--- src/rtl/tlp_demux_n_pkg.sv ---
// Shared TLP definitions: class and FSM encodings, Fmt/Type field positions,
// and the DW0 class decode used by both receive and transmit paths.
package tlp_pkg;

    typedef enum logic [2:0] {
        MRD   = 3'd0,
        MWR   = 3'd1,
        CPL   = 3'd2,
        MSG   = 3'd3,
        UNSUP = 3'd4
    } tlp_class_e;

    typedef enum logic [1:0] {
        IDLE = 2'd0,
        FWD  = 2'd1,
        DROP = 2'd2
    } state_e;

    localparam int NUM_CLASSES = 4;
    localparam int FMT_MSB     = 31;
    localparam int FMT_LSB     = 29;
    localparam int TYPE_MSB    = 28;
    localparam int TYPE_LSB    = 24;

    function automatic tlp_class_e tlp_class(input logic [31:0] hdr_dw0);
        logic [2:0] fmt;
        logic [4:0] typ;
        fmt = hdr_dw0[FMT_MSB:FMT_LSB];
        typ = hdr_dw0[TYPE_MSB:TYPE_LSB];
        if (typ == 5'b00000 && fmt[2:1] == 2'b00) begin
            return MRD;
        end else if (typ == 5'b00000 && fmt[2:1] == 2'b01) begin
            return MWR;
        end else if (typ == 5'b01010) begin
            return CPL;
        end else if (typ[4:3] == 2'b10) begin
            return MSG;
        end
        return UNSUP;
    endfunction

endpackage

--- src/rtl/tlp_demux_n_if.sv ---
// Receive stream in, per-port request streams out. The demux uses the slave
// view; the packet source/sink side uses the master view.
interface tlp_demux_n_if #(
    parameter int PORTS          = 4,
    parameter int HEADER_SIZE    = 128,
    parameter int TLP_DATA_WIDTH = 256
);
    logic [TLP_DATA_WIDTH-1:0]       in_data;
    logic [HEADER_SIZE-1:0]          in_hdr;
    logic                            in_sop;
    logic                            in_eop;
    logic                            in_valid;
    logic                            in_ready;
    logic [PORTS*TLP_DATA_WIDTH-1:0] out_data;
    logic [PORTS*HEADER_SIZE-1:0]    out_hdr;
    logic [PORTS-1:0]                out_sop;
    logic [PORTS-1:0]                out_eop;
    logic [PORTS-1:0]                out_valid;
    logic [PORTS-1:0]                out_ready;

    modport master (
        output in_data, in_hdr, in_sop, in_eop, in_valid, out_ready,
        input  in_ready, out_data, out_hdr, out_sop, out_eop, out_valid
    );

    modport slave (
        input  in_data, in_hdr, in_sop, in_eop, in_valid, out_ready,
        output in_ready, out_data, out_hdr, out_sop, out_eop, out_valid
    );
endinterface

--- src/rtl/tlp_demux_n_class_dec.sv ---
// Combinational DW0 classifier: enum class plus a one-hot valid per class
// (all zero for unsupported TLPs).
module tlp_class_dec
    import tlp_pkg::*;
(
    input  logic [31:0]            dw0_i,
    output tlp_class_e             cls_o,
    output logic [NUM_CLASSES-1:0] cls_oh_o
);

    assign cls_o = tlp_class(dw0_i);

    genvar gi;
    generate
        for (gi = 0; gi < NUM_CLASSES; gi++) begin : g_oh
            assign cls_oh_o[gi] = (int'(cls_o) == gi);
        end
    endgenerate

endmodule

--- src/rtl/tlp_demux_n.sv ---
// N-port TLP demultiplexer: decodes class on sop, locks the route for the
// packet and forwards beats through a single registered output slot.
module tlp_demux_n
    import tlp_pkg::*;
#(
    parameter int PORTS          = 4,
    parameter int DOUBLE_WORD    = 32,
    parameter int HEADER_SIZE    = 4*DOUBLE_WORD,
    parameter int TLP_DATA_WIDTH = 8*DOUBLE_WORD,
    parameter int CNT_W          = 16
) (
    input  logic             clk,
    input  logic             rst,
    input  logic             enable,
    tlp_demux_n_if.slave     bus,
    output logic [CNT_W-1:0] drop_cnt,
    output logic [CNT_W-1:0] err_cnt
);

    localparam int PSEL_W = (PORTS > 1) ? $clog2(PORTS) : 1;
    localparam logic [NUM_CLASSES-1:0] PORT_MASK = NUM_CLASSES'((1 << PORTS) - 1);

    state_e                    state_q, state_d;
    logic [PSEL_W-1:0]         port_sel_q, port_sel_d;
    logic [HEADER_SIZE-1:0]    hdr_q, hdr_d;
    logic [TLP_DATA_WIDTH-1:0] data_q, data_d;
    logic                      slot_valid_q, slot_valid_d;
    logic                      slot_sop_q, slot_sop_d;
    logic                      slot_eop_q, slot_eop_d;
    logic [CNT_W-1:0]          drop_q, drop_d;
    logic [CNT_W-1:0]          err_q, err_d;

    tlp_class_e                cls;
    logic [NUM_CLASSES-1:0]    cls_oh;
    logic                      mapped, drain, in_ready_c, accept;
    logic                      fwd_beat, latch_hdr, do_drop, do_err;

    tlp_class_dec u_dec (
        .dw0_i    (bus.in_hdr[DOUBLE_WORD-1:0]),
        .cls_o    (cls),
        .cls_oh_o (cls_oh)
    );

    assign mapped = |(cls_oh & PORT_MASK);
    // The slot can take a new beat if it is empty or its beat leaves this edge.
    assign drain  = ~slot_valid_q | bus.out_ready[port_sel_q];

    always_ff @(posedge clk) begin
        if (rst) begin
            state_q <= IDLE;
        end else begin
            state_q <= state_d;
        end
    end

    always_comb begin
        state_d = state_q;
        unique case (state_q)
            IDLE: begin
                if (accept && bus.in_sop && !bus.in_eop) begin
                    state_d = mapped ? FWD : DROP;
                end
            end
            FWD, DROP: begin
                if (accept && bus.in_eop) begin
                    state_d = IDLE;
                end
            end
            default: state_d = IDLE;
        endcase
    end

    always_comb begin
        unique case (state_q)
            IDLE:    in_ready_c = enable & drain;
            FWD:     in_ready_c = drain;
            DROP:    in_ready_c = 1'b1;
            default: in_ready_c = 1'b0;
        endcase
        in_ready_c = in_ready_c & ~rst;
        accept     = bus.in_valid & in_ready_c;
        latch_hdr  = accept & (state_q == IDLE) & bus.in_sop & mapped;
        fwd_beat   = latch_hdr | (accept & (state_q == FWD));
        do_drop    = accept & (state_q == IDLE) & bus.in_sop & ~mapped;
        // A sop inside a packet is a framing error but travels on as payload.
        do_err     = accept & ((state_q == IDLE) ? ~bus.in_sop : bus.in_sop);
    end

    assign bus.in_ready = in_ready_c;

    always_comb begin
        slot_valid_d = slot_valid_q;
        slot_sop_d   = slot_sop_q;
        slot_eop_d   = slot_eop_q;
        data_d       = data_q;
        hdr_d        = hdr_q;
        port_sel_d   = port_sel_q;
        drop_d       = drop_q;
        err_d        = err_q;
        if (fwd_beat) begin
            slot_valid_d = 1'b1;
            slot_sop_d   = (state_q == IDLE);
            slot_eop_d   = bus.in_eop;
            data_d       = bus.in_data;
        end else if (slot_valid_q && bus.out_ready[port_sel_q]) begin
            slot_valid_d = 1'b0;
        end
        if (latch_hdr) begin
            hdr_d      = bus.in_hdr;
            port_sel_d = PSEL_W'(cls);
        end
        if (do_drop && drop_q != '1) begin
            drop_d = drop_q + 1'b1;
        end
        if (do_err && err_q != '1) begin
            err_d = err_q + 1'b1;
        end
    end

    always_ff @(posedge clk) begin
        if (rst) begin
            slot_valid_q <= 1'b0;
            slot_sop_q   <= 1'b0;
            slot_eop_q   <= 1'b0;
            data_q       <= '0;
            hdr_q        <= '0;
            port_sel_q   <= '0;
            drop_q       <= '0;
            err_q        <= '0;
        end else begin
            slot_valid_q <= slot_valid_d;
            slot_sop_q   <= slot_sop_d;
            slot_eop_q   <= slot_eop_d;
            data_q       <= data_d;
            hdr_q        <= hdr_d;
            port_sel_q   <= port_sel_d;
            drop_q       <= drop_d;
            err_q        <= err_d;
        end
    end

    assign drop_cnt = drop_q;
    assign err_cnt  = err_q;

    genvar gi;
    generate
        for (gi = 0; gi < PORTS; gi++) begin : g_port
            logic sel;
            assign sel                = (port_sel_q == PSEL_W'(gi));
            assign bus.out_valid[gi]  = slot_valid_q & sel;
            assign bus.out_sop[gi]    = slot_valid_q & slot_sop_q & sel;
            assign bus.out_eop[gi]    = slot_valid_q & slot_eop_q & sel;
            assign bus.out_data[gi*TLP_DATA_WIDTH +: TLP_DATA_WIDTH] = sel ? data_q : '0;
            assign bus.out_hdr[gi*HEADER_SIZE +: HEADER_SIZE]        = sel ? hdr_q  : '0;
        end
    endgenerate

endmodule

--- src/flat_wrapper.sv ---
// flat-port wrapper written by rule: the top's interface ports become plain ports
module tlp_demux_n_flat import tlp_pkg::*;
#(
    parameter int PORTS          = 4,
    parameter int DOUBLE_WORD    = 32,
    parameter int HEADER_SIZE    = 4*DOUBLE_WORD,
    parameter int TLP_DATA_WIDTH = 8*DOUBLE_WORD,
    parameter int CNT_W          = 16
)
  (clk, rst, enable, drop_cnt, err_cnt, bus_in_data, bus_in_hdr, bus_in_sop, bus_in_eop, bus_in_valid, bus_out_ready, bus_in_ready, bus_out_data, bus_out_hdr, bus_out_sop, bus_out_eop, bus_out_valid);
  tlp_demux_n_if #(.PORTS(PORTS), .HEADER_SIZE(HEADER_SIZE), .TLP_DATA_WIDTH(TLP_DATA_WIDTH)) bus_i ();
  input  logic clk;
  input  logic rst;
  input  logic enable;
  output logic [CNT_W-1:0] drop_cnt;
  output logic [CNT_W-1:0] err_cnt;
  input wire logic [$bits(bus_i.in_data)-1:0] bus_in_data;
  input wire logic [$bits(bus_i.in_hdr)-1:0] bus_in_hdr;
  input wire logic [$bits(bus_i.in_sop)-1:0] bus_in_sop;
  input wire logic [$bits(bus_i.in_eop)-1:0] bus_in_eop;
  input wire logic [$bits(bus_i.in_valid)-1:0] bus_in_valid;
  input wire logic [$bits(bus_i.out_ready)-1:0] bus_out_ready;
  output wire logic [$bits(bus_i.in_ready)-1:0] bus_in_ready;
  output wire logic [$bits(bus_i.out_data)-1:0] bus_out_data;
  output wire logic [$bits(bus_i.out_hdr)-1:0] bus_out_hdr;
  output wire logic [$bits(bus_i.out_sop)-1:0] bus_out_sop;
  output wire logic [$bits(bus_i.out_eop)-1:0] bus_out_eop;
  output wire logic [$bits(bus_i.out_valid)-1:0] bus_out_valid;
  assign bus_i.in_data = bus_in_data;
  assign bus_i.in_hdr = bus_in_hdr;
  assign bus_i.in_sop = bus_in_sop;
  assign bus_i.in_eop = bus_in_eop;
  assign bus_i.in_valid = bus_in_valid;
  assign bus_i.out_ready = bus_out_ready;
  assign bus_in_ready = bus_i.in_ready;
  assign bus_out_data = bus_i.out_data;
  assign bus_out_hdr = bus_i.out_hdr;
  assign bus_out_sop = bus_i.out_sop;
  assign bus_out_eop = bus_i.out_eop;
  assign bus_out_valid = bus_i.out_valid;
  tlp_demux_n #(.PORTS(PORTS), .DOUBLE_WORD(DOUBLE_WORD), .HEADER_SIZE(HEADER_SIZE), .TLP_DATA_WIDTH(TLP_DATA_WIDTH), .CNT_W(CNT_W)) u_core (.clk(clk), .rst(rst), .enable(enable), .bus(bus_i), .drop_cnt(drop_cnt), .err_cnt(err_cnt));
endmodule
--- config.mk ---
export PLATFORM = asap7
export DESIGN_NAME = tlp_demux_n_flat
export DESIGN_NICKNAME = d
export VERILOG_FILES = /design/src/rtl/tlp_demux_n_pkg.sv /design/src/rtl/tlp_demux_n_if.sv /design/src/rtl/tlp_demux_n_class_dec.sv /design/src/rtl/tlp_demux_n.sv /design/src/flat_wrapper.sv
export SDC_FILE = /design/constraint.sdc
export NUM_CORES = 2
export LEC_CHECK = 0
export ABC_AREA = 1
export BUFFER_PORTS_ARGS = -buffer_cell BUFx2_ASAP7_75t_R
export CAP_MARGIN = 30
export CORE_AREA = 0.8 0.8 67.6 67.8
export CORNER = BC
export DETAILED_ROUTE_END_ITERATION = 8
export DIE_AREA = 0 0 68.4 68.6
export MAX_ROUTING_LAYER = M5
export PLACE_DENSITY = 0.38
export SKIP_LAST_GASP = 1
export SLEW_MARGIN = 5
export SYNTH_ARGS = -nofsm -noshare
export SYNTH_HDL_FRONTEND = slang
export SYNTH_HIERARCHICAL = 1
export SYNTH_MINIMUM_KEEP_SIZE = 0
export SYNTH_SLANG_ARGS = --single-unit
--- constraint.sdc ---
# times in ps, capacitances in fF
create_clock -name clk -period 353 [get_ports clk]
set_input_delay 17.65 -clock clk [delete_from_list [all_inputs] [get_ports clk]]
set_output_delay 17.65 -clock clk [all_outputs]
set_load 1 [all_outputs]
After elaboration in Yosys (flattened, before gate mapping)
Cells that the tools add are included.

Add/sub/neg operators: 2. $lt $le $gt $ge: 1. Equality and inequality tests: 15. Mux-type cells: 27. Bitwise operators: 29. Reductions and logical operators: 18.

Operators with widths (number): $mux W256 (4); $mux W128 (4); $add A16 B1 Y16 const B (2); $ne A16 B16 Y1 const B (2); $and A1 B1 Y1 (23); $mux W3 (5); $eq A2 B2 Y1 const B (4); $logic_and A1 B1 Y1 (8); $mux W1 (8); $eq A2 B1 Y1 const B (3); $eq A3 B3 Y1 const B (2); $logic_not A2 Y1 (3); $mux W2 (3); $eq A5 B4 Y1 const B (1); $logic_not A5 Y1 (1); $ne A2 B1 Y1 const B (2); $not A1 Y1 (4); $pmux W2 S2 (1); $reduce_or A4 Y1 (1); $eq A3 B2 Y1 const B (1); $logic_not A3 Y1 (1); $lt A2 B3 Y1 const B (1); $pmux W1 S3 (1); $bmux W1 S2 (1); 5 further kinds (6).

Flip-flop bits (word level): 423. Input port bits: 394. Logic and storage cells: 101.

Depth between registers and ports, before layout
Depth after elaboration: 12. Mapped depth: 14. Depth with buffers taken out: 11.

Modules after synthesis
Netlist, hierarchy kept.

Modules (own cells, without submodules): tlp_demux_n (instances 1, cells an instance 4097, area each 446.425 um2); tlp_class_dec (instances 1, cells an instance 20, area each 1.895 um2).

Worst setup path after synthesis
Ideal clock, no wire load.

Path type: register to register. Start point: reg u_core.port_sel_q[0]. End point: reg u_core.data_q[235]. Data arrival time: 264.1 ps. Setup slack: 73.6 ps. Stages on the path, launching flop included: 14. Period minus slack after synthesis: 279.4 ps. Cell sequence: DFFHQNx1 -> BUFx4f -> INVx3 -> NOR2x1 -> NAND2x1 -> NAND2x1 -> OAI21x1 -> AOI21x1 -> AND2x2 -> NAND2x1 -> BUFx2 -> BUFx2 -> AOI21x1 -> NOR2x1.

Word-level cells in the longest chain between the ends: 11. Elaborated cells on any way between the ends: 12. Classes of those cells: 3 x mux; 9 x bitwise.

RTL lines: start: declaration (RTL line tlp_demux_n.sv:24) `logic [PSEL_W-1:0] port_sel_q, port_sel_d;`; start signal: assignment (RTL line tlp_demux_n.sv:136) `port_sel_q <= port_sel_d;`; $bmux W1 S2 * (RTL line tlp_demux_n.sv:46) `assign drain = ~slot_valid_q | bus.out_ready[port_sel_q];`; $mux W1 (not written as such) * (RTL line tlp_demux_n.sv:46); $or A1 B1 Y1 * (RTL line tlp_demux_n.sv:46); $and A1 B1 Y1 (RTL line tlp_demux_n.sv:75) `IDLE: in_ready_c = enable & drain;`; $pmux W1 S3 * (RTL line tlp_demux_n.sv:74) `unique case (state_q)`; $and A1 B1 Y1 * (RTL line tlp_demux_n.sv:80) `in_ready_c = in_ready_c & ~rst;`; via bus_in_ready (RTL line flat_wrapper.sv:23) `output wire logic [$bits(bus_i.in_ready)-1:0] bus_in_ready;`; $and A1 B1 Y1 * (RTL line tlp_demux_n.sv:81) `accept = bus.in_valid & in_ready_c;`; $and A1 B1 Y1 (3 in a row) (RTL line tlp_demux_n.sv:82) `latch_hdr = accept & (state_q == IDLE) & bus.in_sop & mapped;`; $or A1 B1 Y1 * (RTL line tlp_demux_n.sv:83) `fwd_beat = latch_hdr | (accept & (state_q == FWD));`; end signal: assignment (RTL line tlp_demux_n.sv:134) `data_q <= data_d;`; end: declaration (RTL line tlp_demux_n.sv:26) `logic [TLP_DATA_WIDTH-1:0] data_q, data_d;`.

The timed path passes the listed nets; every way through them passes the cells marked *. The select of a mux whose other input is x is not followed. A chain may end at the register's enable or synchronous reset.

Worst setup path after layout
Start point: reg u_core.port_sel_q[1]. End point: out bus_out_data[269].

Word-level cells in the longest chain between the ends: 2.

RTL lines: $eq A2 B1 Y1 (RTL line tlp_demux_n.sv:149) `assign sel = (port_sel_q == PSEL_W'(gi));`; $mux W256 (RTL line tlp_demux_n.sv:153) `assign bus.out_data[gi*TLP_DATA_WIDTH +: TLP_DATA_WIDTH] = sel ? data_q : '0;`; end: declaration (RTL line flat_wrapper.sv:24) `output wire logic [$bits(bus_i.out_data)-1:0] bus_out_data;`.

No other way between the ends.

==> results.yml <==
run_status:
  status: "complete, but fails checks"
  violations: "negative setup slack"
placement:
  postPlaceCellArea_um2: 598
  gp_congestion: 0.661
  pre_cts_ws_ps: -43.1
  port_buffers: 1974
  dpl.hpwl_um: 26700
floorplanning:
  ioPinCount: 1975
  fp.dieH_um: 68.6
  die-area_um2: 4690
  rows: 248
  die_x_um: 68.4
  start_util_pct: 10.0
  coreArea_um2: 4470
final_layout:
  num-nets-final: 8632
  area_growth_pct: 81.4
  final-seq-area_um2: 123
  final_common_cell: "BUFx2"
  n_antenna_cell: 0
  drive_gt1_share_pct: 61.1
  final_cell_mix: "4,186 x BUFx2, 1,163 x AND3x1, 434 x INVx1"
  final_util_pct: 18.2
  multiInputGateArea_um2: 273
  nFillCells: 19200
  finalInstanceArea_um2: 813
yosys:
  syn_avg_cell_area_um2: 0.109
  yosys_warnings: 34
  syn_nets: 4510
  syn_inst: 4116
  synth_area_um2: 448
grt:
  grt_pass1_vias: 49800
  grt_overflow: 0
  grt_pass1_wl_um: 42500
  globalRouteTotalUtil_pct: 10.4
  grt_max_degree: 131
clock_tree:
  cts_root_buf: "BUFx16f"
  path_clk_slew_ps: 16
  htreeDepth: 1
  cts.path.max_buffers: 3
  cts_tree: "done"
  cts_made_buffers: 26
  clk_latency_ps: 99
  cts_sinks: 423
job:
  cap_violations: 0
worst_setup_path:
  r2r_slack_ps: -40
  cp-startpoint: "u_core/port_sel_q[1]$_SDFFE_PP0P_"
  worstReg2RegStart: "u_core/port_sel_q[0]$_SDFFE_PP0P_"
  end_kind: "primary output"
  cp-start-kind: "flop"
  worstPathMaxFanout: 108
  required_ps: 335
  crit_type: "flop to primary output"
  cp.arrival_ps: 413
pwr:
  leakage_uw: 0.586
  vdd_drop_max_mv: 5.02
  p_per_area_nw_per_um2: 6560
detailed_routing:
  vias: 60000
  drt_iter0_drc: 903
  dr.max_layer_used: "M5"
  wl_per_cell_um: 3.76
  drc: 0
  drt.antenna.violating_nets: 0
  dr.pass1.iters: 7
  wl_m3_um: 14900
  vias_per_cell: 6.66
  m2Wirelength_um: 13400
  wl_m4_um: 3560
  wl_um: 33800
sta:
  rsz0062_at_grt: "true"
  post-route-period-util_pct: 122
  clock_skew_ps: 26.2
  fmax_mhz: 2320
  min_period_ps: 431
  fin_ws_ps: -78.1
  final_hold_viol_count: 0
  setup_violations: 1393
  slew_headroom_pct: 0.159
  finalMaxSlewViolations: 0
  worst_pin_slew_ps: 319
worst_hold_path:
  hold_class: "input pin to flop"
  hold_path_startpoint: "bus_in_data[61]"
## worst max-delay path, stage by stage, from the launching register on
cell,delay [ps]
DFFHQNx3,55
BUFx6f,18
BUFx12f,21
BUFx3,17
BUFx6f,25
AND3x1,43
BUFx2,15
## layout make-up
cell class | count | share of cell area, %
inverter | 438 | 2.40
clock inverter | 13 | 0.226
multi-input combinational | 2791 | 33.6
sequential | 423 | 15.2
timing repair buffer | 4558 | 44.3
clock buffer | 33 | 1.57
tap | 746 | 2.68
## what timing repair did
item | in CTS | in global routing
cloned | 40 | 21
setup endpoints to repair | 1951 | 1912
hold endpoints to repair | 423 | 358
resized for setup | 261 | 147
hold buffers | 1334 | 938
setup buffers | 50 | 47
pin swaps | 30 | 55
## power by group
part	internal, uW	switching, uW
Clock	1140	795
Combinational	751	712
Sequential	1910	25.2
Total	3800	1530
## metrics by stage
step                      cells  TNS, ps  total power [uW]  hold slack [ps]
after global routing       9002   -68473              5510            0.247
after detailed placement   6532   -10930              2840             33.1
after global placement     6532    -9808              2830             32.8
final                      9002   -30410              5340             7.74
after floorplan            4116        0              2500             19.7
after CTS                  8000  -117578              5180            -79.3
## metal layers
layer  up-vias  GRT usage [%]
M1       21800              -
M2       32100           18.0
M3        4830           15.0
M4        1241           3.60
M5           0           2.67
M6           0              -
M7           -              -
## state kept, by name, indices dropped and copies added, names as in the netlist
name                 count
u_core/data_q          256
u_core/hdr_q           128
u_core/drop_cnt         16
u_core/err_cnt          16
u_core/port_sel_q        2
u_core/state_q           2
u_core/slot_eop_q        1
u_core/slot_sop_q        1
u_core/slot_valid_q      1
## worst paths after layout
check / depth (start not counted) / endpoint
worst max-delay path: 6 / bus_out_data[269]
worst min-delay path: 8 / u_core/data_q[61]$_SDFFE_PP0P_
worst max register to register: 18 / u_core/hdr_q[66]$_SDFFE_PP0P_
worst min register to register: 1 / u_core/hdr_q[127]$_SDFFE_PP0P_
Power figures use the tool's default switching activity.
